**src/rtl/uart_cfg_master_if.sv**
```systemverilog
// Host request/response channel and uart_top configuration bus of uart_cfg_master.
// The slave modport is the block's view; master is the surrounding environment.
interface uart_cfg_master_if;
    logic        req_valid_i;
    logic        req_ready_o;
    logic [1:0]  req_op_i;
    logic [4:0]  req_addr_i;
    logic [31:0] req_data_i;
    logic        rsp_valid_o;
    logic [31:0] rsp_data_o;
    logic        rsp_err_o;
    logic        busy_o;
    logic        cfg_cs_o;
    logic        cfg_we_o;
    logic [4:0]  cfg_addr_o;
    logic [31:0] cfg_wdata_o;
    logic [31:0] cfg_rdata_i;
    logic        tx_int_i;
    logic        err_int_i;

    modport slave (
        input  req_valid_i, req_op_i, req_addr_i, req_data_i, cfg_rdata_i, tx_int_i, err_int_i,
        output req_ready_o, rsp_valid_o, rsp_data_o, rsp_err_o, busy_o,
        output cfg_cs_o, cfg_we_o, cfg_addr_o, cfg_wdata_o
    );

    modport master (
        output req_valid_i, req_op_i, req_addr_i, req_data_i, cfg_rdata_i, tx_int_i, err_int_i,
        input  req_ready_o, rsp_valid_o, rsp_data_o, rsp_err_o, busy_o,
        input  cfg_cs_o, cfg_we_o, cfg_addr_o, cfg_wdata_o
    );
endinterface

```
**src/rtl/uart_cfg_master.sv**
```systemverilog
// Turns host byte-level requests into uart_top cfg register transactions:
// write, read, init (divider + enables) and send-byte with tx_int wait.
module uart_cfg_master #(
    parameter logic [15:0] DIV_DEFAULT    = 16'd10416,
    parameter int          TIMEOUT_CYCLES = 600000,
    parameter int          TIMEOUT_W      = 20
) (
    input logic               clk,
    input logic               rst_i,
    uart_cfg_master_if.slave  bus
);
    typedef enum logic [2:0] {IDLE, WR, RD, RD_CAP, SB_DATA, SB_CMD, SB_WAIT, RESP} state_t;

    localparam logic [1:0] OP_WRITE = 2'b00;
    localparam logic [1:0] OP_READ  = 2'b01;
    localparam logic [1:0] OP_SEND  = 2'b10;
    localparam logic [1:0] OP_INIT  = 2'b11;
    localparam logic [4:0] ADDR_CTRL   = 5'd0;
    localparam logic [4:0] ADDR_CMD    = 5'd1;
    localparam logic [4:0] ADDR_TXDATA = 5'd2;
    localparam logic [TIMEOUT_W-1:0] CNT_LAST = TIMEOUT_W'(TIMEOUT_CYCLES - 1);

    state_t                state;
    logic [TIMEOUT_W-1:0]  cnt;
    logic                  ready, busy, rsp_valid, rsp_err;
    logic [31:0]           rsp_data;
    logic                  cs, we;
    logic [4:0]            addr;
    logic [31:0]           wdata;
    logic [15:0]           init_div;

    assign init_div = (bus.req_data_i[15:0] == 16'd0) ? DIV_DEFAULT : bus.req_data_i[15:0];

    always_ff @(posedge clk) begin
        if (rst_i) begin
            state     <= IDLE;
            cnt       <= '0;
            ready     <= 1'b0;
            busy      <= 1'b0;
            rsp_valid <= 1'b0;
            rsp_err   <= 1'b0;
            rsp_data  <= '0;
            cs        <= 1'b0;
            we        <= 1'b0;
            addr      <= '0;
            wdata     <= '0;
        end else begin
            case (state)
                IDLE: begin
                    ready <= 1'b1;
                    if (bus.req_valid_i && ready) begin
                        // Strobe is registered here so it shows up the cycle after accept.
                        ready <= 1'b0;
                        busy  <= 1'b1;
                        cs    <= 1'b1;
                        case (bus.req_op_i)
                            OP_WRITE: begin
                                we    <= 1'b1;
                                addr  <= bus.req_addr_i;
                                wdata <= bus.req_data_i;
                                state <= WR;
                            end
                            OP_READ: begin
                                we    <= 1'b0;
                                addr  <= bus.req_addr_i;
                                wdata <= '0;
                                state <= RD;
                            end
                            OP_SEND: begin
                                we    <= 1'b1;
                                addr  <= ADDR_TXDATA;
                                wdata <= {24'd0, bus.req_data_i[7:0]};
                                state <= SB_DATA;
                            end
                            default: begin
                                we    <= 1'b1;
                                addr  <= ADDR_CTRL;
                                wdata <= {init_div, 13'd0, 3'b111};
                                state <= WR;
                            end
                        endcase
                    end
                end
                WR: begin
                    cs        <= 1'b0;
                    we        <= 1'b0;
                    addr      <= '0;
                    wdata     <= '0;
                    rsp_valid <= 1'b1;
                    rsp_err   <= 1'b0;
                    rsp_data  <= '0;
                    state     <= RESP;
                end
                RD: begin
                    cs    <= 1'b0;
                    addr  <= '0;
                    state <= RD_CAP;
                end
                RD_CAP: begin
                    rsp_data  <= bus.cfg_rdata_i;
                    rsp_valid <= 1'b1;
                    rsp_err   <= 1'b0;
                    state     <= RESP;
                end
                SB_DATA: begin
                    addr  <= ADDR_CMD;
                    wdata <= 32'h1;
                    state <= SB_CMD;
                end
                SB_CMD: begin
                    cs    <= 1'b0;
                    we    <= 1'b0;
                    addr  <= '0;
                    wdata <= '0;
                    cnt   <= '0;
                    state <= SB_WAIT;
                end
                SB_WAIT: begin
                    cnt <= cnt + 1'b1;
                    // Error or timeout outranks a coincident tx_int.
                    if (bus.err_int_i || cnt == CNT_LAST) begin
                        rsp_valid <= 1'b1;
                        rsp_err   <= 1'b1;
                        rsp_data  <= '0;
                        state     <= RESP;
                    end else if (bus.tx_int_i) begin
                        rsp_valid <= 1'b1;
                        rsp_err   <= 1'b0;
                        rsp_data  <= '0;
                        state     <= RESP;
                    end
                end
                RESP: begin
                    rsp_valid <= 1'b0;
                    rsp_err   <= 1'b0;
                    busy      <= 1'b0;
                    ready     <= 1'b1;
                    state     <= IDLE;
                end
                default: state <= IDLE;
            endcase
        end
    end

    assign bus.req_ready_o = ready;
    assign bus.busy_o      = busy;
    assign bus.rsp_valid_o = rsp_valid;
    assign bus.rsp_err_o   = rsp_err;
    assign bus.rsp_data_o  = rsp_data;
    assign bus.cfg_cs_o    = cs;
    assign bus.cfg_we_o    = we;
    assign bus.cfg_addr_o  = addr;
    assign bus.cfg_wdata_o = wdata;
endmodule

```
**src/flat_wrapper.sv**
```systemverilog
// flat-port wrapper written by rule: the top's interface ports become plain ports
module uart_cfg_master_flat 
#(
    parameter logic [15:0] DIV_DEFAULT    = 16'd10416,
    parameter int          TIMEOUT_CYCLES = 600000,
    parameter int          TIMEOUT_W      = 20
)
  (clk, rst_i, bus_req_valid_i, bus_req_op_i, bus_req_addr_i, bus_req_data_i, bus_cfg_rdata_i, bus_tx_int_i, bus_err_int_i, bus_req_ready_o, bus_rsp_valid_o, bus_rsp_data_o, bus_rsp_err_o, bus_busy_o, bus_cfg_cs_o, bus_cfg_we_o, bus_cfg_addr_o, bus_cfg_wdata_o);
  uart_cfg_master_if bus_i ();
  input logic clk;
  input logic rst_i;
  input wire logic [$bits(bus_i.req_valid_i)-1:0] bus_req_valid_i;
  input wire logic [$bits(bus_i.req_op_i)-1:0] bus_req_op_i;
  input wire logic [$bits(bus_i.req_addr_i)-1:0] bus_req_addr_i;
  input wire logic [$bits(bus_i.req_data_i)-1:0] bus_req_data_i;
  input wire logic [$bits(bus_i.cfg_rdata_i)-1:0] bus_cfg_rdata_i;
  input wire logic [$bits(bus_i.tx_int_i)-1:0] bus_tx_int_i;
  input wire logic [$bits(bus_i.err_int_i)-1:0] bus_err_int_i;
  output wire logic [$bits(bus_i.req_ready_o)-1:0] bus_req_ready_o;
  output wire logic [$bits(bus_i.rsp_valid_o)-1:0] bus_rsp_valid_o;
  output wire logic [$bits(bus_i.rsp_data_o)-1:0] bus_rsp_data_o;
  output wire logic [$bits(bus_i.rsp_err_o)-1:0] bus_rsp_err_o;
  output wire logic [$bits(bus_i.busy_o)-1:0] bus_busy_o;
  output wire logic [$bits(bus_i.cfg_cs_o)-1:0] bus_cfg_cs_o;
  output wire logic [$bits(bus_i.cfg_we_o)-1:0] bus_cfg_we_o;
  output wire logic [$bits(bus_i.cfg_addr_o)-1:0] bus_cfg_addr_o;
  output wire logic [$bits(bus_i.cfg_wdata_o)-1:0] bus_cfg_wdata_o;
  assign bus_i.req_valid_i = bus_req_valid_i;
  assign bus_i.req_op_i = bus_req_op_i;
  assign bus_i.req_addr_i = bus_req_addr_i;
  assign bus_i.req_data_i = bus_req_data_i;
  assign bus_i.cfg_rdata_i = bus_cfg_rdata_i;
  assign bus_i.tx_int_i = bus_tx_int_i;
  assign bus_i.err_int_i = bus_err_int_i;
  assign bus_req_ready_o = bus_i.req_ready_o;
  assign bus_rsp_valid_o = bus_i.rsp_valid_o;
  assign bus_rsp_data_o = bus_i.rsp_data_o;
  assign bus_rsp_err_o = bus_i.rsp_err_o;
  assign bus_busy_o = bus_i.busy_o;
  assign bus_cfg_cs_o = bus_i.cfg_cs_o;
  assign bus_cfg_we_o = bus_i.cfg_we_o;
  assign bus_cfg_addr_o = bus_i.cfg_addr_o;
  assign bus_cfg_wdata_o = bus_i.cfg_wdata_o;
  uart_cfg_master #(.DIV_DEFAULT(DIV_DEFAULT), .TIMEOUT_CYCLES(TIMEOUT_CYCLES), .TIMEOUT_W(TIMEOUT_W)) u_core (.clk(clk), .rst_i(rst_i), .bus(bus_i));
endmodule
```
**config.mk**
```make
export PLATFORM = asap7
export DESIGN_NAME = uart_cfg_master_flat
export DESIGN_NICKNAME = d
export VERILOG_FILES = /design/src/rtl/uart_cfg_master_if.sv /design/src/rtl/uart_cfg_master.sv /design/src/flat_wrapper.sv
export SDC_FILE = /design/constraint.sdc
export NUM_CORES = 1
export LEC_CHECK = 0
export BUFFER_PORTS_ARGS = -buffer_cell BUFx4_ASAP7_75t_R
export CORE_MARGIN = 1
export CORE_UTILIZATION = 50
export CORNER = TC
export DETAILED_ROUTE_END_ITERATION = 7
export PLACE_DENSITY = 0.78
export SYNTH_ARGS = -nofsm -noshare
export SYNTH_HDL_FRONTEND = slang
export SYNTH_SLANG_ARGS = --single-unit
```
**constraint.sdc**
```tcl
# times in ps, capacitances in fF
create_clock -name clk -period 500 [get_ports clk]
set_clock_uncertainty 10 [all_clocks]
set_input_delay 25 -clock clk [delete_from_list [all_inputs] [get_ports clk]]
set_output_delay 25 -clock clk [all_outputs]
set_load 1 [all_outputs]
```
==> results.md, run 1 <==
- Dividing the final minimum period by the clock period gives 76.4%.
- The mean instance size in the synthesized netlist is 0.127 um^2.
- The total number of placement rows is 42.
- Across all hold checks on the routed design, the worst slack comes to 5.60 ps.
- The routed design uses 757 um of M3 wire.
- During I/O placement, the number of pins put on the boundary was 151.
- The flip-flop and latch count after synthesis is 98.
- For this run, the number of Yosys warnings is 1.
- The post-CTS setup buffer count is 0.
- The number of distinct library cell variants in the gate-level netlist after synthesis is 32.
- The worst setup path is launched from a register.
- The endpoint of the lowest-slack register-to-register path is u_core.bus.rsp_data_o[17].
- The TritonCTS buffer count is 9.
- The routed length on M4 is 193 um.
- The filler cell count in the final layout is 618.
- The area used by sequential logic in the layout is 28.6 um^2.
- The quantity of hold-fixing buffers added after cts is 80.
- The slowest stage cell on the critical path is DFFHQNx1.
- The die covers 183 um^2.
- The peak ir drop on the vdd network is 2.54 mV.
- The via total after detailed routing is 5,637.
- Cells with a size suffix above 1 make up 46.4% of the layout.
- The post-route antenna net violation count is 0.
- The area occupied by multi-input gates is 30.8 um^2.
- In this run the tool buffered the top-level ports with 150 buffer cells.
- Summing all placed instances gives a cell area of 81.7 um^2.
- At the worst endpoint, the arrival time is 432 ps.
- The static leakage is 89.6 nW.
- The first global-routing pass estimated 2.54 mm of wire.
- The run finished with clean final reports.
- The average wire per cell in the routed design is 1.95 um.
- The clock latency on the worst-skew pair is 65 ps.
- Setup repair after global routing left no endpoint under its margin.
- Once the clock tree was built, the resizer swapped 0 gates to a different size.
- After detailed routing, the number of vias per cell comes to 6.87.
- The number of global-route vias before repair was 5,375.
- OpenSTA, run right after detailed placement, puts the worst setup slack at 129 ps.
- The depth of the worst hold-timing path is 3.
- The number of antenna diodes is 0.
- Once layout is done, the placed cells without fillers occupy 89.1 um^2.
- Leaving out fill and tap cells, the most frequent cell in the layout is BUFx4.
- The largest net degree at the start of global routing is 78.
- The worst path in the final design needs a cycle of 382 ps, including I/O delays and setup.
- The hold violation total from the final report is 0.
- Summed over all failing endpoints, the final setup total negative slack is 0 ps.
- The detailed-route DRC error count is 0.
- For the pin with the worst max-slew slack, the measured transition is 198 ps.
- In the synthesized netlist the dominant register cell turns out to be DFFHQNx1.
- The die extent in x is 13.5 um.
- In the layout the commonest cells are BUFx4 (159), DFFHQNx1 (98), INVx1 (96).
- The pre-antenna-repair detailed-routing pass consisted of 4 iterations.
- The post-DP HPWL is 1.09 mm.
- Max-cap violations in this run came to 0.
- The tightest min-delay check is of the input port to register type.
- The clock drives 98 sinks.
- The peak fanout along the critical path is 33.
- For hold timing, the worst endpoint is u_core.state[2].
- The area growth from synthesis to layout is 33.6%.
- The launching point of the worst reg2reg path is u_core.state[2].
- In the post-route analysis, the smallest setup slack over all paths is 118 ps.
- The max-slew violation total from the final report came to 0.
- The CTS tree is done.
- Global routing finished with a remaining overflow of 0.
- The DRC marker count from the first detailed-route iteration is 106.
- STA puts the critical path data required time at 551 ps.
- The final-stage net count is 810.
- The clock root buffer is BUFx4.
- The critical path is of the register to register type.
- Summed over all layers, the routed wires come to 1.60 mm.
- Clock-pin slew was measured on the worst setup and hold paths at 27 ps.
- STA classifies the critical path endpoint as a register.
- Summing internal, switching and leakage power gives 539 uW.
- The setup slack of the most critical reg-to-reg path is 118 ps.
- The worst-case clock buffer depth is 2.
- The share of synthesized flip-flops with an asynchronous set or reset is 0%.
- The M2 wire length is 602 um.
- The fraction of the yosys area taken by sequential cells is 42.9%.
- Derived from the worst setup path, the maximum achievable clock frequency is 2620 MHz.
- The starting utilization of the core area is 51.1%.
- The die boundary height is 13.5 um.
- Across every metal layer, demand over resource in global routing totals 10.7%.
- Walking the worst path, the cells encountered are INVx2 > AND3x1 > BUFx3 > AO21x1 > OAI21x1 > AO32x1.
- The number of instances in the synthesized netlist is 526.
- In this run the most critical hold path is launched from bus_req_op_i[1].
- The total nets after synthesis is 602.
- The post-synthesis instance area is 66.7 um^2.
- The floorplan core area is 130 um^2.
- The final RePlAce weighted congestion is 0.583.
- The worst register-to-register path has a depth of 6.
- The final setup violation count is 0.
- The relative max-transition margin is 38.1%.
- Power spread over the standard cell area amounts to 6050 nW/um^2.
- The maximum cell stage delay along the critical path is 102 ps.
- The number of levels in the clock H-tree is 3.
where the power goes:
group | switching, mW | internal (mW)
sequential | 0.00937 | 0.255
combinational | 0.0744 | 0.0797
clock | 0.0727 | 0.0482
area by class of cell:
class,instances,area share [%]
Clock buffer,12,1.47
Timing Repair Buffer,234,24.1
Multi-Input combinational cell,293,34.6
Sequential cell,98,32.1
Tap cell,84,2.75
Clock inverter,2,0.164
Inverter,98,4.85
worst max-delay path by stage:
stage | start | end | slack [ps]
5_1_grt | u_core.state[2] | u_core.bus.rsp_data_o[17] | 109
4_1_cts | u_core.state[2] | u_core.bus.rsp_data_o[13] | 123
3_3_place_gp | u_core.state[2] | u_core.bus.rsp_data_o[11] | 136
6_report | u_core.state[2] | u_core.bus.rsp_data_o[17] | 118
3_5_place_dp | u_core.state[2] | u_core.bus.rsp_data_o[12] | 129
2_1_floorplan | u_core.cnt[3] | u_core.cnt[18] | 207
cells by family after synthesis:
group / after synthesis / share of synthesized area [%]
buffers and inverters: 135 / 10.9
DFF: 98 / 42.9
AOI/OAI and AO/OA: 165 / 28.1
xor gates and xnor gates: 1 / 0.241
and+or+nand+nor: 127 / 17.8
cells in the mapped netlist (5+ instances only):
cell	number	share of area (%)
NAND2x1	8	1.0
OR4x1	9	1.4
NOR2x1	10	1.3
AND5x1	5	0.87
AO32x1	42	7.3
OA21x2	21	3.2
OR3x1	20	2.6
AOI21x1	12	2.1
OR5x1	7	1.2
OR2x2	9	1.2
BUFx2	29	3.2
AND2x2	43	5.6
AO22x1	27	5.3
DFFHQNx1	98	43
AND3x1	8	1.0
BUFx3	5	0.66
AO21x1	31	4.1
INVx1	97	6.4
OA211x2	14	2.4
OAI21x1	12	2.1
worst max-delay path, delay by kind of cell (launching register included):
family | cells | cell delay (ps)
simple gates | 1 | 31
compound gates | 3 | 154
flops | 1 | 102
buf+inv | 2 | 73
stage by stage:
| step | std cells | util, % |
|---|---|---|
| 3_5_place_dp | 726 | 62.6 |
| 5_1_grt | 821 | 68.3 |
| 6_report | 821 | 68.3 |
| 3_3_place_gp | 726 | 62.6 |
| 2_1_floorplan | 526 | - |
| 4_1_cts | 820 | 68.2 |
registers in the layout, summed over array words and instances (netlist names):
register / cells
u_core.bus.busy_o: 1
u_core.bus.cfg_addr_o: 5
u_core.bus.cfg_cs_o: 1
u_core.bus.cfg_wdata_o: 32
u_core.bus.cfg_we_o: 1
u_core.bus.req_ready_o: 1
u_core.bus.rsp_data_o: 32
u_core.bus.rsp_err_o: 1
u_core.bus.rsp_valid_o: 1
u_core.cnt: 20
u_core.state: 3
metal layers:
metal / share of wire [%] / track usage, % / vias to the layer above
M5: 3.2 / 3.30 / 2
M6: 0 / 0 / 0
M2: 38 / 23.9 / 2912
M4: 12 / 3.78 / 66
M7: 0 / 0 / -
M3: 47 / 21.3 / 403
M1: - / - / 2254
Power figures use the tool's default switching activity.
==> run 2: changes to the inputs <==
==> constraint.sdc (replaced) <==
# times in ps, capacitances in fF
create_clock -name clk -period 367 [get_ports clk]
set_clock_uncertainty 10 [all_clocks]
set_input_delay 18.35 -clock clk [delete_from_list [all_inputs] [get_ports clk]]
set_output_delay 18.35 -clock clk [all_outputs]
set_load 1 [all_outputs]
==> run 2 against run 1 <==
  * Via count is 7.5% higher
  * Worst hold slack got worse by 2.4 ps
  * Routed wire length increased by 10%
  * Sequential power up 36%
  * Critical path type unchanged
  * Critical path depth increased by 2
  * Clock power is 100% higher
  * First-iteration DRC count is 4.7% higher
==> results.md, run 2 (same netlist as run 1, synthesis figures left out) <==
- The run finished with clean final reports.
- The first global-routing pass estimated 2.70 mm of wire.
- The final design utilization is 72.5%.
- The max-slew violation total from the final report is 0.
- The category of the worst setup path launch point is a register.
- The number of levels in the clock H-tree is 3.
- The startpoint identified for the worst register-to-register timing path is u_core.cnt[0].
- The most frequent standard cell in the layout excluding fill and tap cells is BUFx4.
- In the final layout, the share of cells above drive strength 1 is 50.5%.
- The floorplan core area is 130 um^2.
- The transition time of the tightest slew-check pin is 131 ps.
- The peak fanout along the critical path is 33.
- The floorplan step defined a die boundary enclosing 183 um^2.
- The final RePlAce weighted congestion is 0.583.
- The required time of the critical path is 421 ps.
- Summed over all layers, the routed wires come to 1.77 mm.
- Leaving out fill and tap cells, the most frequent cells in the layout are BUFx4 (159), BUFx2 (132), DFFHQNx1 (98).
- Among cell families on the critical path, the largest total delay comes from simple AND/OR/NAND/NOR gates.
- The CTS tree is done.
- The first TritonRoute pass finished after 4 iterations.
- The number of I/O pins is 151.
- For this run the aggregate overflow at the end of global routing stands at 0.
- The final-stage net count is 869.
- VDD sags by at most 4.04 mV.
- For hold timing, the worst endpoint is u_core.bus.cfg_wdata_o[5].
- The largest net degree at the start of global routing is 36.
- The number of clock buffers added by TritonCTS is 9.
- The total of max-cap violations is 0.
- The total number of placement rows is 42.
- Dividing the detail-routed wire length by the instance count gives 2.01 um.
- The setup slack of the most critical reg-to-reg path is 32 ps.
- Port buffering added 150 buffers.
- The routed layout has 6,062 vias.
- The area after detailed placement is 82.4 um^2.
- The detailed-route DRC error count is 0.
- The worst hold path was traced through 4 stages.
- The critical path contains buffers and inverters numbering 3 combined.
- Counting cells, the worst reg-to-reg path comes to 8.
- Setup repair after global routing left no endpoint under its margin.
- The final setup violation count is 0.
- In this run the critical register-to-register path is captured at u_core.bus.rsp_data_o[10].
- The setup TNS is 0 ps.
- Global routing used 11.5% of the available tracks across all layers.
- Detailed placement finished with a half-perimeter wire length of 1.12 mm.
- The slowest stage cell on the critical path is DFFHQNx1.
- The filler cell count in the final layout is 573.
- Clock-pin slew was measured on the worst setup and hold paths at 29 ps.
- Walking the worst path, the cells encountered are OR3x1 > BUFx3 > NOR2x2 > AND4x1 > OAI21x1 > BUFx3 > AO32x1 > BUFx2.
- The worst setup path is captured at a register.
- The top achievable clock speed is 2980 MHz.
- The final critical path takes up 91.4% of the cycle.
- The area occupied by multi-input gates is 30.8 um^2.
- The later pin in the worst-skew pair is clocked with a latency of 67 ps.
- The DRC marker count from the first detailed-route iteration is 111.
- The startpoint identified for the worst hold timing path is bus_req_data_i[5].
- The most critical setup path has its startpoint at u_core.cnt[0].
- The post-layout instance area is 94.6 um^2.
- The worst path in the final design needs a cycle of 335 ps, including I/O delays and setup.
- The static leakage is 98.2 nW.
- The cell that appears most often on the critical path is BUFx3.
- Total power for the finished layout comes to 828 uW.
- The worst hold margin is 3.20 ps.
- The kind of path behind the tightest hold check is input port to register.
- Dividing total power by cell area gives a power density of 8750 nW/um^2.
- In the routed layout, each cell is associated on average with a via count of 6.87.
- The number of antenna diodes is 0.
- The number of global-route vias before repair is 5,678.
- The clock passes through at most 2 buffers.
- The hold violation total from the final report is 0.
- The area used by sequential logic in the layout is 28.6 um^2.
- After clock tree synthesis, the repair step resized 0 gates.
- The initial utilization of the core area, before any placement, comes to 51.1%.
- CTS saw 98 sinks.
- The clock root buffer is BUFx4.
- The data arrival time at the worst-slack endpoint is 389 ps.
- The worst setup path is of the register to register kind.
- The relative max-transition margin is 59.2%.
- The die boundary height is 13.5 um.
- The maximum cell stage delay along the critical path is 72 ps.
- The layout overhead on the synthesized area is 42.0%.
- The detail route stage leaves a number of antenna-violating nets equal to 0.
- The die extent in x is 13.5 um.
run 2: cell count changes in the layout (fill, tap and decap cells not counted), sizes merged:
cell / change
BUF: +61
run 2: worst max-delay path by stage:
stage / end / slack, ps / cells past startpoint
after floorplan: u_core.cnt[18] / 74 / 5
after global placement: u_core.cnt[14] / 58 / 5
after detailed placement: u_core.cnt[14] / 53 / 5
after CTS: u_core.bus.rsp_data_o[8] / 38 / 8
after global routing: u_core.bus.rsp_data_o[10] / 22 / 8
final: u_core.bus.rsp_data_o[10] / 32 / 8
run 2: area by class of cell:
class,count,share of cell area (%)
clock buffer,14,2.54
tap,84,2.59
timing repair buffer,293,27.4
inverter,98,4.56
sequential,98,30.2
clock inverter,2,0.200
multi-input combinational,293,32.5
run 2: worst min-delay path, stage by stage:
cell    delay [ps]
BUFx2           15
BUFx4           25
AO22x1          20
AND2x2          18
run 2: per-stage QoR:
stage	setup WS, ps	std cells
3_3_place_gp	57.7	734
2_1_floorplan	74.3	526
6_report	31.6	882
3_5_place_dp	52.9	734
5_1_grt	22.2	882
4_1_cts	38.2	870
run 2: report_power, final:
part | total [mW] | switching (mW) | internal, mW
logic | 0.225 | 0.107 | 0.117
registers | 0.358 | 0.0113 | 0.347
clock network | 0.245 | 0.109 | 0.135
total | 0.828 | 0.228 | 0.600
run 2: repair_timing:
item | CTS | global route
endpoints found under the hold margin | 74 | 12
hold buffers | 120 | 12
setup endpoints to repair | 0 | 0
setup buffers | 0 | 0
run 2: routing by layer:
layer	part of all wire, %	vias up	routed length [um]	GRT usage, %
M1	-	2374	-	-
M2	35	3148	625	24.6
M3	48	466	856	23.5
M4	12	74	219	4.22
M5	4.0	0	70	3.81
M6	0	0	0	0
M7	0	-	0	0
==> run 3: changes to the inputs <==
--- a/config.mk
+++ b/config.mk
@@ -10,7 +10,7 @@
 export CORE_UTILIZATION = 50
 export CORNER = TC
 export DETAILED_ROUTE_END_ITERATION = 7
-export PLACE_DENSITY = 0.78
+export PLACE_DENSITY = 0.84
 export SYNTH_ARGS = -nofsm -noshare
 export SYNTH_HDL_FRONTEND = slang
 export SYNTH_SLANG_ARGS = --single-unit
==> run 3 against run 2 <==
  * Routed wire length fell by 0.90%
  * Setup slack got worse by 2.6 ps
  * Final cell count fell by 2.4%
  * Via count rose by 1.1%
  * Global-route usage fell by 0.49 points
  * Sequential share of layout area rose by 0.63 points
  * Combinational power barely moved
  * Die area did not move
  * Critical endpoint is now u_core.bus.rsp_data_o[23]
  * Highest routed layer unchanged
==> results.md, run 3 (same netlist as run 1, synthesis figures left out) <==
- The final route contains 6,129 vias.
- The fraction of the cycle the final worst path needs is 92.1%.
- For this design the ratio of total power to cell area is 8580 nW/um^2.
- The endpoint identified for the worst register-to-register timing path is u_core.bus.rsp_data_o[23].
- Counting cells, the worst reg-to-reg path comes to 6.
- The CTS tree is done.
- At the pin with the least slew margin, the transition time is 128 ps.
- Leaving out fill and tap cells, the most frequent cell in the layout is BUFx4.
- The worst path in the final design needs a cycle of 338 ps, including I/O delays and setup.
- Summed over all nets, the half-perimeter wirelength after detailed placement is 1.14 mm.
- The max-slew violation total from the final report is 0.
- In this run the horizontal extent of the chip is 13.5 um.
- Dividing the detail-routed wire length by the instance count gives 2.04 um.
- Buffers placed on the I/O ports in this run total 150.
- After filler insertion, the fill cell instance count of the layout stands at 561.
- The DRC marker count from the first detailed-route iteration is 148.
- Setup repair after global routing left no endpoint under its margin.
- The post-route antenna net violation count is 0.
- The worst pin sits at a relative slew slack of 60.0%.
- For this block, the routed nets add up to 1.76 mm of wire.
- The kind of path behind the tightest hold check is input port to register.
- The global-route total usage across every layer is 11.0%.
- The required time of the critical path is 420 ps.
- In this run the vertical extent of the chip is 13.5 um.
- The floorplan die area is 183 um^2.
- Power comes to 795 uW.
- Following the worst setup path forward leads to its endpoint at u_core.bus.rsp_data_o[23].
- The number of global-route vias before repair came to 5,479.
- The global-route wire length before repair is 2.60 mm.
- The area after detailed placement is 82.3 um^2.
- The total area inside the core boundary comes to 130 um^2.
- The static leakage is 94.1 nW.
- Data arrives at the worst endpoint at 391 ps.
- The startpoint identified for the worst register-to-register timing path is u_core.cnt[0].
- The final setup violation count is 0.
- In this run the number of H-tree levels came out at 3.
- The number of setup buffers added after CTS is 0.
- Relative to the synthesized area, the layout overhead comes to 39.1%.
- Using the TritonRoute via totals, the vias-per-cell ratio works out to 7.12.
- The total of max-cap violations is 0.
- The global-route congestion overflow total is 0.
- IR analysis of the VDD net gives a maximum drop of 3.67 mV.
- The final-stage net count is 848.
- The worst-case clock buffer depth is 2.
- The clock latency on the worst-skew pair is 65 ps.
- The kind of end point of the critical path is a register.
- Entering global routing, the biggest net connects 37 pins.
- The worst register-to-register path has a setup slack of 29 ps.
- The number of clock buffers added by TritonCTS is 9.
- The setup TNS is 0 ps.
- For this configuration, the core starts out at a cell density of 51.1%.
- The hold violation total from the final report came to 0.
- The repair_antennas step left the layout with diodes totalling 0.
- The flow ran to the end, and the final reports show no timing, DRC or antenna violations.
- In this run the clock root is driven by a BUFx4.
- The total number of placement rows is 42.
- The peak fanout along the critical path is 17.
- Summed over all nets, wire length on M3 after detailed routing comes to 860 um.
- The worst setup path is of the register to register kind.
- The critical path startpoint is u_core.cnt[0].
- In the layout the commonest cells are BUFx4 (159), BUFx2 (112), DFFHQNx1 (98).
- The top achievable clock speed is 2960 MHz.
- For this block, wires on M2 add up to 608 um.
- STA classifies the critical path startpoint as a register.
- Counting every sink on the clock net gives 98.
- Cells with a size suffix above 1 make up 49.0% of the layout.
- The congestion estimate from routability-driven global placement came to 0.564.
- Summed over all nets, wire length on M4 after detailed routing comes to 236 um.
- The detailed-route DRC error count is 0.
- The total iterations of the first detailed-routing run is 4.
- After clock tree synthesis, the clock-pin slew on the worst setup and hold paths is 29 ps.
- The number of I/O pins is 151.
- The post-layout instance area is 92.7 um^2.
## run 3: cell types whose count changed in the layout (fill, tap and decap cells not counted)
cell,previous run,this run
OAI21x1,12,13
BUFx2,132,112
BUFx24,2,1
INVx6,1,0
BUFx3,11,10
INVx5,0,1
BUFx4f,0,2
BUFx10,3,2
INVx3,1,0
## run 3: metrics by stage
stage               instances  util (%)  hold WS, ps  setup slack [ps]
CTS                       833      69.5       0.0710              9.92
global route              861      71.1       -0.189              24.1
floorplan                 526         -         15.3              74.3
detailed placement        733      63.1         40.0              25.7
finish                    861      71.1         2.41              29.1
global placement          733      63.1         39.8              33.5
## run 3: power breakdown
| part | leakage (nW) | switching, mW | internal, mW | total [mW] |
|---|---|---|---|---|
| Combinational | 69.7 | 0.110 | 0.116 | 0.226 |
| Clock | 2.87 | 0.104 | 0.108 | 0.212 |
| Sequential | 21.5 | 0.00990 | 0.347 | 0.357 |
| Total | 94.1 | 0.223 | 0.571 | 0.795 |
## run 3: final cells by class
class	count	area (um^2)	share of cell area [%]
timing repair buffer	271	24.3	26.2
clock buffer	15	2.07	2.23
tap	84	2.45	2.64
clock inverter	1	0.102	0.110
sequential	98	28.6	30.8
inverter	98	4.32	4.66
multi-input combinational	294	30.9	33.3
## run 3: worst min path at each step
stage / slack [ps] / start / end / cells after the start
after floorplan: 15 / bus_cfg_rdata_i[0] / u_core.bus.rsp_data_o[0] / 1
after global placement: 40 / bus_cfg_rdata_i[0] / u_core.bus.rsp_data_o[0] / 2
after detailed placement: 40 / bus_cfg_rdata_i[16] / u_core.bus.rsp_data_o[16] / 2
after CTS: 0.07 / bus_req_data_i[22] / u_core.bus.cfg_wdata_o[22] / 4
after global routing: -0.2 / bus_req_valid_i / u_core.bus.cfg_cs_o / 5
final: 2 / bus_req_data_i[25] / u_core.bus.cfg_wdata_o[25] / 4
## run 3: critical path, stage by stage (launching register included)
cell,delay (ps)
DFFHQNx1,72
OR3x1,64
NOR2x2,23
AND4x1,49
OAI21x1,45
AO32x1,47
BUFx2,20
## run 3: routing by layer
metal / up-vias / GRT usage, % / part of all wire (%)
M6: 0 / 0 / 0
M2: 3245 / 24.1 / 35
M4: 54 / 4.61 / 13
M5: 0 / 2.86 / 2.8
M3: 496 / 22.2 / 49
M7: - / 0 / 0
M1: 2334 / - / -
## run 3: what timing repair did
action	CTS	global route
hold buffers	84	27
resized for setup	0	0
endpoints found under the setup margin	0	1
hold endpoints to repair	67	27
